==> src/rtl/ifu_pkg.sv <==
// Shared types and constants for the instruction fetch unit.
package ifu_pkg;

  localparam int AW    = 5;
  localparam int IW    = 16;
  localparam int DEPTH = 1 << AW;
  localparam logic [IW-1:0] HALT_INST = 16'hFFFF;

  typedef enum logic [1:0] {IDLE, RUN, HALT, STEP_WAIT} ifu_state_t;
  typedef logic [AW-1:0] iaddr_t;
  typedef logic [IW-1:0] inst_t;

  // Retirement counter sticks at all-ones instead of wrapping.
  function automatic logic [15:0] sat_inc(input logic [15:0] v);
    return (v == 16'hFFFF) ? v : v + 16'd1;
  endfunction

endpackage

==> src/rtl/inst_mem.sv <==
// Instruction store: synchronous write, asynchronous read so the datapath
// sees the instruction at the PC in the same cycle.
module inst_mem
  import ifu_pkg::*;
(
  input  logic          clk,
  input  logic          we,
  input  logic [AW-1:0] waddr,
  input  logic [IW-1:0] wdata,
  input  logic [AW-1:0] raddr,
  output logic [IW-1:0] rdata
);

  logic [IW-1:0] mem_array [DEPTH];

  always_ff @(posedge clk) begin
    if (we) mem_array[waddr] <= wdata;
  end

  assign rdata = mem_array[raddr];

endmodule

==> src/rtl/inst_fetch_unit.sv <==
// PC, instruction store and IDLE/RUN/HALT execution gate.
// Optional single-step mode is enabled with `define STEP_MODE_EN.
module inst_fetch_unit
  import ifu_pkg::*;
(
  input  logic          clk,
  input  logic          reset_n,
  input  logic          start,
`ifdef STEP_MODE_EN
  input  logic          step,
`endif
  input  logic          load_valid,
  output logic          load_ready,
  input  logic [AW-1:0] load_addr,
  input  logic [IW-1:0] load_data,
  input  logic [AW-1:0] next_inst_addr,
  output logic [IW-1:0] curr_inst,
  output logic [AW-1:0] curr_inst_addr,
  output logic          exec_en,
  output logic          halted,
  output logic [15:0]   retired
);

  ifu_state_t    state_reg;
  logic [AW-1:0] pc_reg;
  logic [15:0]   retired_reg;
  logic          is_halt;
  logic          commit_slot;

`ifdef STEP_MODE_EN
  logic step_prev_reg;
  logic step_fire;
  assign step_fire = step & ~step_prev_reg;
`endif

  inst_mem u_inst_mem (
    .clk   (clk),
    .we    (load_valid & load_ready),
    .waddr (load_addr),
    .wdata (load_data),
    .raddr (pc_reg),
    .rdata (curr_inst)
  );

  assign is_halt = (curr_inst == HALT_INST);

  // A commit slot is a cycle in which the current instruction may retire;
  // the halt encoding turns it into a transition instead.
`ifdef STEP_MODE_EN
  assign commit_slot = (state_reg == RUN) || ((state_reg == STEP_WAIT) && step_fire);
`else
  assign commit_slot = (state_reg == RUN);
`endif

  assign exec_en        = commit_slot & ~is_halt;
  assign load_ready     = (state_reg == IDLE) || (state_reg == HALT);
  assign halted         = (state_reg == HALT);
  assign curr_inst_addr = pc_reg;
  assign retired        = retired_reg;

  always_ff @(posedge clk or negedge reset_n) begin
    if (!reset_n) begin
      state_reg   <= IDLE;
      pc_reg      <= '0;
      retired_reg <= '0;
`ifdef STEP_MODE_EN
      step_prev_reg <= 1'b0;
`endif
    end else begin
`ifdef STEP_MODE_EN
      step_prev_reg <= step;
`endif
      unique case (state_reg)
        IDLE: begin
`ifdef STEP_MODE_EN
          if (start) state_reg <= STEP_WAIT;
`else
          if (start) state_reg <= RUN;
`endif
        end
        RUN, STEP_WAIT: begin
          if (commit_slot) begin
            if (is_halt) begin
              state_reg <= HALT;
            end else begin
              pc_reg      <= next_inst_addr;
              retired_reg <= sat_inc(retired_reg);
            end
          end
        end
        HALT: begin
          if (start) begin
            state_reg   <= IDLE;
            pc_reg      <= '0;
            retired_reg <= '0;
          end
        end
      endcase
    end
  end

endmodule

==> config.mk <==
export PLATFORM = ihp-sg13g2
export DESIGN_NAME = inst_fetch_unit
export DESIGN_NICKNAME = d
export VERILOG_FILES = /design/src/rtl/ifu_pkg.sv /design/src/rtl/inst_mem.sv /design/src/rtl/inst_fetch_unit.sv
export SDC_FILE = /design/constraint.sdc
export NUM_CORES = 1
export LEC_CHECK = 0
export BUFFER_PORTS_ARGS = -buffer_cell sg13g2_buf_2
export CAP_MARGIN = 25
export CORE_MARGIN = 17
export CORE_UTILIZATION = 40
export DETAILED_ROUTE_END_ITERATION = 16
export GPL_TIMING_DRIVEN = 0
export PLACE_DENSITY = 0.54
export SYNTH_ARGS = -nofsm -noshare
export SYNTH_HDL_FRONTEND = slang
export SYNTH_HIERARCHICAL = 1
export SYNTH_SLANG_ARGS = --single-unit
==> constraint.sdc <==
create_clock -name clk -period 4.25 [get_ports clk]
set_clock_uncertainty 0.05 [all_clocks]
set_input_delay 0.425 -clock clk [delete_from_list [all_inputs] [get_ports clk]]
set_output_delay 0.425 -clock clk [all_outputs]
set_load 0.03 [all_outputs]
==> impl_metrics.tcl, run 1 <==
set metrics [dict create \
    die_h_um 381 \
    pre_cts_ws_ps -568 \
    largest_register_ffs 512 \
    r2r-end "retired[12]" \
    drv_slew 0 \
    fanout_violations 1 \
    final_nets 2695 \
    first_pass_iters 4 \
    grt_antenna_before_repair 2 \
    cts_buffer_depth 3 \
    fmax_ghz 0.254 \
    grt_max_degree 17 \
    min_from "next_inst_addr[4]" \
    num_vias 16584 \
    layout-drive-gt1-share 0.131 \
    start_kind "flop" \
    hold_depth 3 \
    synth_area_leaders "dfrbpq_1 (54%), mux2_1 (24%), mux4_1 (5.8%)" \
    finalSetupViolCount 0 \
    highest_layer "Metal5" \
    drc 0 \
    peakVddDrop_v 0.00457 \
    min_to "curr_inst_addr[4]" \
    core_area_um2 119000 \
    r2r_cells 18 \
    drt-metal2-wl_um 58100 \
    max-slew-margin-rel 0.791 \
    wl_per_cell_um 45.9 \
    numCtsBuffers 84 \
    diodes 0 \
    worst_setup_path_end_kind "output pin" \
    synthDistinctLibCells 38 \
    p_leak_nw 4270 \
    grt_pass1_vias 18067 \
    metal4_wirelength_um 4120 \
    power.density_nw_per_um2 297 \
    clockRootBuffer "buf_16" \
    cts_tree "done" \
    syn2layout_area_growth_pct 20.5 \
    grt_util_all_layers 0.110 \
    violations "max-fanout violations" \
    finalCritPeriodShare 0.927 \
    critPathLaunch "curr_inst_addr[1]" \
    synthCells 1856 \
    drtIter0Drc 868 \
    yosysTopAreaCellShare 0.544 \
    io_pins 70 \
    io_buffer_count 51 \
    rows 91 \
    totalWireLength_um 123000 \
    wl_metal3_um 60600 \
    syn_area_um2 48200 \
    tns_ps 0 \
    crit_type "flop to output pin" \
    rr_startpoint "curr_inst_addr[1]" \
    fill_cells 6416 \
    fin_ws_ps 310 \
    place_hpwl_um 99200 \
    viasPerCell 6.19 \
    taps 0 \
    ys_ff_latch 535 \
    yosysTopAreaCell "dfrbpq_1" \
    status "finished with violations" \
    yosysWarningCount 4 \
    holdBufCountCts 0 \
    clkTransAtPathRegs_ps 20 \
    arrival_ps 3460 \
    dieArea_um2 145000 \
    crit_fanout 8 \
    htree_levels 4 \
    grt.overflow.total 0 \
    die_x_um 381 \
    crit_required_ps 3770 \
    ff2ff_setup_slack_ps 900 \
    drv_cap 0 \
    ys_seq_area_frac 0.544 \
    rsz0062_at_grt "no" \
    hold_class "input pin to flop" \
    insertion_delay_ps 340 \
    period_needed_ps 3940 \
    finalHoldViolCount 0 \
    gp_congestion 0.456 \
    initial_core_util 0.404 \
    cts_sinks 535 \
    tightest_slew_ps 525 \
    grt_pass1_wl_um 168000 \
    antenna_left 0 \
    synth_area_per_cell_um2 26.0 \
]
## cells in the final DEF, fill, tap and decap left out
cell | synthesis | final
nor2_1 | 104 | 103
nand2_1 | 35 | 35
nor2_2 | 11 | 12
mux4_1 | 73 | 73
nand3b_1 | 5 | 5
nor3_1 | 5 | 4
and4_1 | 1 | 1
o21ai_1 | 40 | 40
and2_1 | 9 | 9
tiehi | 1 | 512
mux2_2 | 9 | 9
nor2b_1 | 9 | 9
buf_8 | 65 | 67
a21oi_1 | 5 | 5
nor4_2 | 4 | 4
and3_1 | 4 | 4
nand3_1 | 12 | 12
or2_1 | 5 | 5
nand2b_1 | 8 | 8
buf_2 | 15 | 85
mux2_1 | 636 | 636
nor2b_2 | 2 | 2
nand2b_2 | 3 | 3
a21o_1 | 3 | 3
nand4_1 | 25 | 25
nor3_2 | 2 | 3
a221oi_1 | 4 | 4
buf_1 | 76 | 206
or3_1 | 1 | 1
a22oi_1 | 35 | 35
buf_4 | 29 | 39
or4_1 | 27 | 27
inv_1 | 19 | 20
inv_4 | 1 | 1
nor4_1 | 9 | 9
nand2_2 | 4 | 4
buf_16 | 25 | 122
dfrbpq_1 | 535 | 535
## stage by stage
step | power [mW] | hold slack, ps | utilization | cells | cell area [um2]
final | 17.3 | 193 | 0.487 | 2677 | 58100
after global routing | 17.8 | 120 | 0.487 | 2677 | 58100
after CTS | 17.3 | 134 | 0.487 | 2676 | 58100
after detailed placement | 12.3 | 259 | 0.447 | 2553 | 53300
after global placement | 12.0 | 258 | 0.439 | 2418 | 52400
after floorplan | 10.8 | 248 | - | 2367 | 51900
## cells by family after synthesis
group           Yosys count  share of synthesized area
flops                   535                      0.544
other cells               1                   0.000151
simple gates            285                     0.0560
mux                     718                      0.301
buf+inv                 230                     0.0807
compound gates           87                     0.0183
## how the worst max path moves through the flow
stage,end,depth (start not counted),slack [ps]
after detailed placement,exec_en,15,-570
after global placement,exec_en,11,500
after global routing,exec_en,17,20
after CTS,exec_en,18,20
final,exec_en,17,310
after floorplan,exec_en,11,1780
## area by class of cell
type / instances / area, um2 / area share
buffer: 210 / 3780 / 0.0650
clock buffer: 97 / 4400 / 0.0757
clock inverter: 1 / 5.44 / 0.0000937
inverter: 20 / 114 / 0.00197
multi-input combinational: 1090 / 18100 / 0.312
sequential: 535 / 26200 / 0.451
tie: 512 / 3720 / 0.0640
timing repair buffer: 212 / 1770 / 0.0305
## layer usage
metal | track usage | up-vias
Metal5 | 0 | -
Metal4 | 0.00669 | 2
Metal3 | 0.197 | 320
Metal2 | 0.239 | 7943
Metal1 | - | 8319
## Yosys cell counts
cell type  count
a22oi_1       35
buf_16        25
nand2_2        4
and2_1         9
tiehi          1
nand3b_1       5
nand3_1       12
nand2b_2       3
and4_1         1
nor3_1         5
nor2_2        11
nand2b_1       8
buf_1         76
nand4_1       25
nor2b_2        2
mux2_2         9
nand2_1       35
mux4_1        73
nor4_1         9
or2_1          5
or3_1          1
inv_1         19
buf_2         15
o21ai_1       40
mux2_1       636
buf_8         65
or4_1         27
and3_1         4
nor2b_1        9
nor4_2         4
a21o_1         3
dfrbpq_1     535
nor2_1       104
inv_4          1
nor3_2         2
a221oi_1       4
buf_4         29
a21oi_1        5
## critical path, stage by stage (launching register included)
cell	delay (ps)
dfrbpq_1	270
buf_8	130
buf_2	190
buf_8	140
buf_2	250
buf_2	240
buf_4	240
mux4_1	230
a22oi_1	100
nand4_1	90
buf_4	120
nand4_1	150
buf_8	130
nor4_2	250
nor2_2	170
buf_1	120
buf_1	150
buf_2	150
## power breakdown
| group | internal (mW) | switching, mW |
|---|---|---|
| logic | 2.08 | 2.15 |
| registers | 7.82 | 0.286 |
| clock network | 3.31 | 1.62 |
| total | 13.2 | 4.06 |
## what timing repair did
item / 4_1_cts / 5_1_grt
pin swaps: 15 / 1
setup buffers: 25 / 1
setup endpoints to repair: 23 / 1
resized for setup: 16 / 5
Note: power is estimated with default switching activity, not from simulation.
==> run 2, diff against run 1 <==
--- a/config.mk
+++ b/config.mk
@@ -7,6 +7,7 @@
 export LEC_CHECK = 0
 export BUFFER_PORTS_ARGS = -buffer_cell sg13g2_buf_2
 export CAP_MARGIN = 25
+export CORE_ASPECT_RATIO = 1.2
 export CORE_MARGIN = 17
 export CORE_UTILIZATION = 40
 export DETAILED_ROUTE_END_ITERATION = 16
==> run 2 against run 1 <==
Net effect: the flow still finishes with violations (max-fanout violations); design area is 0.14% higher; total power is 0.22% lower; non-clock buffer count is 1 higher; die area hardly changed; sequential share of layout area is 0.062 points lower; final cell count hardly changed; critical endpoint unchanged.
==> impl_metrics.tcl, run 2 (synthesized netlist as in run 1, its figures left out) <==
set metrics [dict create \
    initial_core_util 0.403 \
    grt.overflow.total 0 \
    insertion_delay_ps 380 \
    pre_cts_ws_ps -570 \
    hold_class "flop to flop" \
    fmax_ghz 0.266 \
    die_x_um 351 \
    totalWireLength_um 121000 \
    crit_required_ps 3770 \
    grt_pass1_wl_um 165000 \
    htree_levels 4 \
    start_kind "flop" \
    core_area_um2 120000 \
    io_buffer_count 51 \
    diodes 0 \
    layout-drive-gt1-share 0.132 \
    drc 0 \
    fin_ws_ps 496 \
    syn2layout_area_growth_pct 20.7 \
    fanout_violations 1 \
    p_leak_nw 4280 \
    num_vias 16610 \
    rsz0062_at_grt "no" \
    drv_cap 0 \
    antenna_left 0 \
    first_pass_iters 5 \
    gp_congestion 0.538 \
    drtIter0Drc 1035 \
    dieArea_um2 145000 \
    wl_per_cell_um 45.2 \
    grt_antenna_before_repair 0 \
    ff_latch_area_um2 26200 \
    final_nets 2696 \
    multi_input_comb_area_um2 18100 \
    crit_fanout 8 \
    cts_sinks 535 \
    utilization 0.486 \
    grt_max_degree 17 \
    worst_setup_path_end_kind "output pin" \
    layout_common_cells "mux2_1 (636), dfrbpq_1 (535), tiehi (512)" \
    finalSetupViolCount 0 \
    taps 0 \
    crit_type "flop to output pin" \
    tightest_slew_ps 551 \
    viasPerCell 6.20 \
    arrival_ps 3280 \
    mostFrequentLayoutCell "mux2_1" \
    clockRootBuffer "buf_16" \
    die_h_um 414 \
    tns_ps 0 \
    finalCritPeriodShare 0.883 \
    max-slew-margin-rel 0.780 \
    cts_buffer_depth 3 \
    grt_pass1_vias 17376 \
    clkTransAtPathRegs_ps 20 \
    drv_slew 0 \
    io_pins 70 \
    violations "max-fanout violations" \
    cts_tree "done" \
    fill_cells 6479 \
    period_needed_ps 3750 \
    numCtsBuffers 84 \
    peakVddDrop_v 0.00566 \
    design_area_um2 58200 \
    finalHoldViolCount 0 \
    place_area_um2 53300 \
    place_hpwl_um 97100 \
    grt_util_all_layers 0.108 \
    largest_register_ffs 512 \
    power.density_nw_per_um2 296 \
    status "finished with violations" \
    rows 100 \
]
[run 2: cell types whose count changed in the layout (fill, tap and decap cells not counted)]
cell           before  now
dlygate4sd3_1       0    6
buf_2              85   84
buf_8              67   66
buf_4              39   44
buf_1             206  198
[run 2: layout make-up]
cell class,count,share of cell area
repair buffers,213,0.0318
clock inverters,1,0.0000936
flip-flops and latches,535,0.451
multi-input cells,1090,0.311
tie cells,512,0.0639
clock buffers,97,0.0756
inverters,20,0.00197
plain buffers,210,0.0649
[run 2: critical path, cell delays in order, from the launching register on]
cell      delay (ps)
dfrbpq_1         210
buf_8            120
buf_16            80
buf_2            200
buf_8            140
buf_2            210
buf_16           140
mux4_1           220
a22oi_1          120
nand4_1          400
nand4_1          150
buf_4            150
nor4_2            60
buf_8             90
nor2_2           150
buf_1            140
buf_2            150
buf_2            150
[run 2: final timing paths]
path                                               end  slack (ps)  depth (start not counted)                   startpoint
max in group asynchronous            curr_inst_addr[2]        3470                          3                      reset_n
min reg2reg                u_inst_mem/mem_array[25][0]         260                          1  u_inst_mem/mem_array[25][0]
min                        u_inst_mem/mem_array[25][0]         260                          1  u_inst_mem/mem_array[25][0]
max reg2reg                                retired[14]         960                         19            curr_inst_addr[0]
max                                            exec_en         500                         17            curr_inst_addr[0]
min in group asynchronous            curr_inst_addr[4]         350                          2                      reset_n
[run 2: stage by stage]
stage	power, mW	std cells	hold WS (ps)
after global routing	17.8	2678	75.9
after floorplan	10.8	2367	248
after CTS	17.2	2661	141
final	17.2	2678	263
after global placement	12.0	2418	258
after detailed placement	12.3	2553	259
[run 2: power by group]
group          total (mW)  internal (mW)  switching, mW
sequential           8.10           7.82          0.284
combinational        4.21           2.09           2.12
clock                4.93           3.31           1.61
[run 2: timing repair]
| item | in CTS | in global routing |
|---|---|---|
| cloned | 0 | 0 |
| pin swaps | 6 | 10 |
| hold endpoints to repair | 0 | 7 |
| setup buffers | 10 | 11 |
| endpoints found under the setup margin | 22 | 1 |
| hold buffers | 0 | 6 |
| resized for setup | 13 | 19 |
[run 2: metal layers]
metal | vias to the layer above | global-route usage | wire, um
Metal1 | 8328 | - | -
Metal2 | 7807 | 0.271 | 65700
Metal3 | 425 | 0.165 | 50600
Metal5 | - | 0.00245 | 1160
Metal4 | 50 | 0.00196 | 3520
==> run 3, diff against run 2 <==
--- a/config.mk
+++ b/config.mk
@@ -9,10 +9,10 @@
 export CAP_MARGIN = 25
 export CORE_ASPECT_RATIO = 1.2
 export CORE_MARGIN = 17
-export CORE_UTILIZATION = 40
+export CORE_UTILIZATION = 55
 export DETAILED_ROUTE_END_ITERATION = 16
 export GPL_TIMING_DRIVEN = 0
-export PLACE_DENSITY = 0.54
+export PLACE_DENSITY = 0.72
 export SYNTH_ARGS = -nofsm -noshare
 export SYNTH_HDL_FRONTEND = slang
 export SYNTH_HIERARCHICAL = 1
==> constraint.sdc (replaced) <==
create_clock -name clk -period 3.83 [get_ports clk]
set_clock_uncertainty 0.05 [all_clocks]
set_input_delay 0.383 -clock clk [delete_from_list [all_inputs] [get_ports clk]]
set_output_delay 0.383 -clock clk [all_outputs]
set_load 0.03 [all_outputs]
==> run 3 against run 2 <==
Net effect: the run still ends with max-fanout violations unresolved; total power is 10% higher; largest power group unchanged; highest routed layer unchanged; global-route usage increased by 2.6 points; die area is 25% lower; design area shrank 0.12%.
==> impl_metrics.tcl, run 3 (synthesized netlist as in run 1, its figures left out) <==
set metrics [dict create \
    core_area_um2 86700 \
    worst_setup_path_end_kind "output pin" \
    io_buffer_count 51 \
    cpLargestDelayFamily "buffers and inverters" \
    fmax_ghz 0.275 \
    dieArea_um2 109000 \
    place_hpwl_um 90300 \
    design_area_um2 58100 \
    drv_cap 0 \
    tightest_slew_ps 504 \
    start_kind "flop" \
    diodes 0 \
    metal4_wirelength_um 5650 \
    grt_max_degree 17 \
    viasPerCell 6.42 \
    final_nets 2694 \
    hold_class "input pin to flop" \
    io_pins 70 \
    max-slew-margin-rel 0.799 \
    crit_required_ps 3400 \
    place_area_um2 53300 \
    period_needed_ps 3630 \
    cts_buffer_depth 3 \
    rows 85 \
    grt.overflow.total 0 \
    ff_latch_area_um2 26200 \
    fanout_violations 1 \
    status "finished with violations" \
    rsz0062_at_grt "no" \
    path_buf_inv 12 \
    antenna_left 0 \
    first_pass_iters 5 \
    insertion_delay_ps 340 \
    wl_metal3_um 46100 \
    largest_register_ffs 512 \
    p_leak_nw 2270 \
    htree_levels 4 \
    syn2layout_area_growth_pct 20.6 \
    finalSetupViolCount 0 \
    multi_input_comb_area_um2 18100 \
    grt_antenna_before_repair 0 \
    holdBufCountCts 0 \
    fill_cells 3722 \
    totalWireLength_um 113000 \
    peakVddDrop_v 0.00918 \
    cts_sinks 535 \
    clkTransAtPathRegs_ps 20 \
    finalHoldViolCount 0 \
    grt_util_all_layers 0.133 \
    drtIter0Drc 1156 \
    drc 0 \
    crit_top_cell "buf_1" \
    grt_pass1_vias 17645 \
    clockRootBuffer "buf_16" \
    cts_tree "done" \
    grt_pass1_wl_um 157000 \
    power_mw 19.0 \
    mostFrequentLayoutCell "mux2_1" \
    crit_fanout 8 \
    wl_per_cell_um 42.2 \
    crit_chain "buf_4, buf_8, buf_1, inv_4, buf_1, and2_1, buf_4, buf_1, a22oi_1, nand3_1, buf_4, nand4_1, nor4_2, buf_2, nor2_2, buf_1, buf_2, buf_2" \
    finalCritPeriodShare 0.948 \
    crit_type "flop to output pin" \
    cpMaxStageDelayCell "buf_1" \
    utilization 0.670 \
    violations "max-fanout violations" \
    arrival_ps 3200 \
    power.density_nw_per_um2 327 \
    layout_common_cells "mux2_1 (636), dfrbpq_1 (535), tiehi (512)" \
    initial_core_util 0.556 \
    gp_congestion 0.589 \
    die_h_um 358 \
    taps 0 \
    slowest_delay_ps 360 \
    numCtsBuffers 84 \
    num_vias 17187 \
    die_x_um 304 \
    layout-drive-gt1-share 0.132 \
    drv_slew 0 \
    drt-metal2-wl_um 60800 \
]
[run 3: cell types whose count changed in the layout (fill, tap and decap cells not counted), sizes merged]
cell / previous run / this run
dlygate4sd3: 6 / 0
buf: 514 / 518
[run 3: worst reg2reg max path, stage by stage (launching register included)]
cell      delay (ps)
dfrbpq_1         250
buf_8            120
buf_2            190
buf_8            150
buf_4            180
buf_2            210
buf_2            230
mux4_1           210
a22oi_1          220
nand3_1          190
nand4_1          140
nor4_2            70
buf_2            110
buf_1            100
buf_2             90
buf_1            160
nor4_1           220
mux2_2           220
o21ai_1           40
[run 3: worst paths after layout]
check | start | to | slack, ps | cells after the start
max in group asynchronous | reset_n | retired[0] | 2830 | 4
max reg2reg | curr_inst_addr[1] | retired[14] | 560 | 18
max | curr_inst_addr[4] | exec_en | 200 | 18
min reg2reg | u_inst_mem/mem_array[10][3] | u_inst_mem/mem_array[10][3] | 260 | 1
min in group asynchronous | reset_n | curr_inst_addr[3] | 360 | 2
min | next_inst_addr[3] | curr_inst_addr[3] | 180 | 3
[run 3: report_power, final]
| group | total, mW | switching [mW] | internal (mW) |
|---|---|---|---|
| Clock | 5.41 | 1.74 | 3.67 |
| Sequential | 8.99 | 0.316 | 8.68 |
| Combinational | 4.62 | 2.29 | 2.32 |
| Total | 19.0 | 4.35 | 14.7 |
[run 3: layout make-up]
type | count | share of cell area
multi-input combinational | 1090 | 0.311
timing repair buffer | 211 | 0.0306
sequential | 535 | 0.451
inverter | 20 | 0.00197
clock buffer | 97 | 0.0757
clock inverter | 1 | 0.0000937
tie | 512 | 0.0640
buffer | 210 | 0.0650
[run 3: through the flow]
step	setup TNS [ps]	setup WS [ps]	hold WS, ps	std cells
floorplan	0	1400	248	2367
global placement	0	551	258	2418
detailed placement	-5930	-615	259	2553
CTS	0	3.51	128	2667
global route	0	8.30	157	2676
finish	0	200	180	2676
[run 3: metal layers]
layer,GRT usage,share of wire,up-vias
Metal1,-,-,8305
Metal2,0.348,0.54,8239
Metal3,0.197,0.41,620
Metal4,0.00468,0.050,23
Metal5,0.00122,0.0040,-
[run 3: repair_timing]
action,in CTS,in global routing
endpoints found under the setup margin,25,1
setup buffers,16,9
resized for setup,21,11
pin swaps,10,7
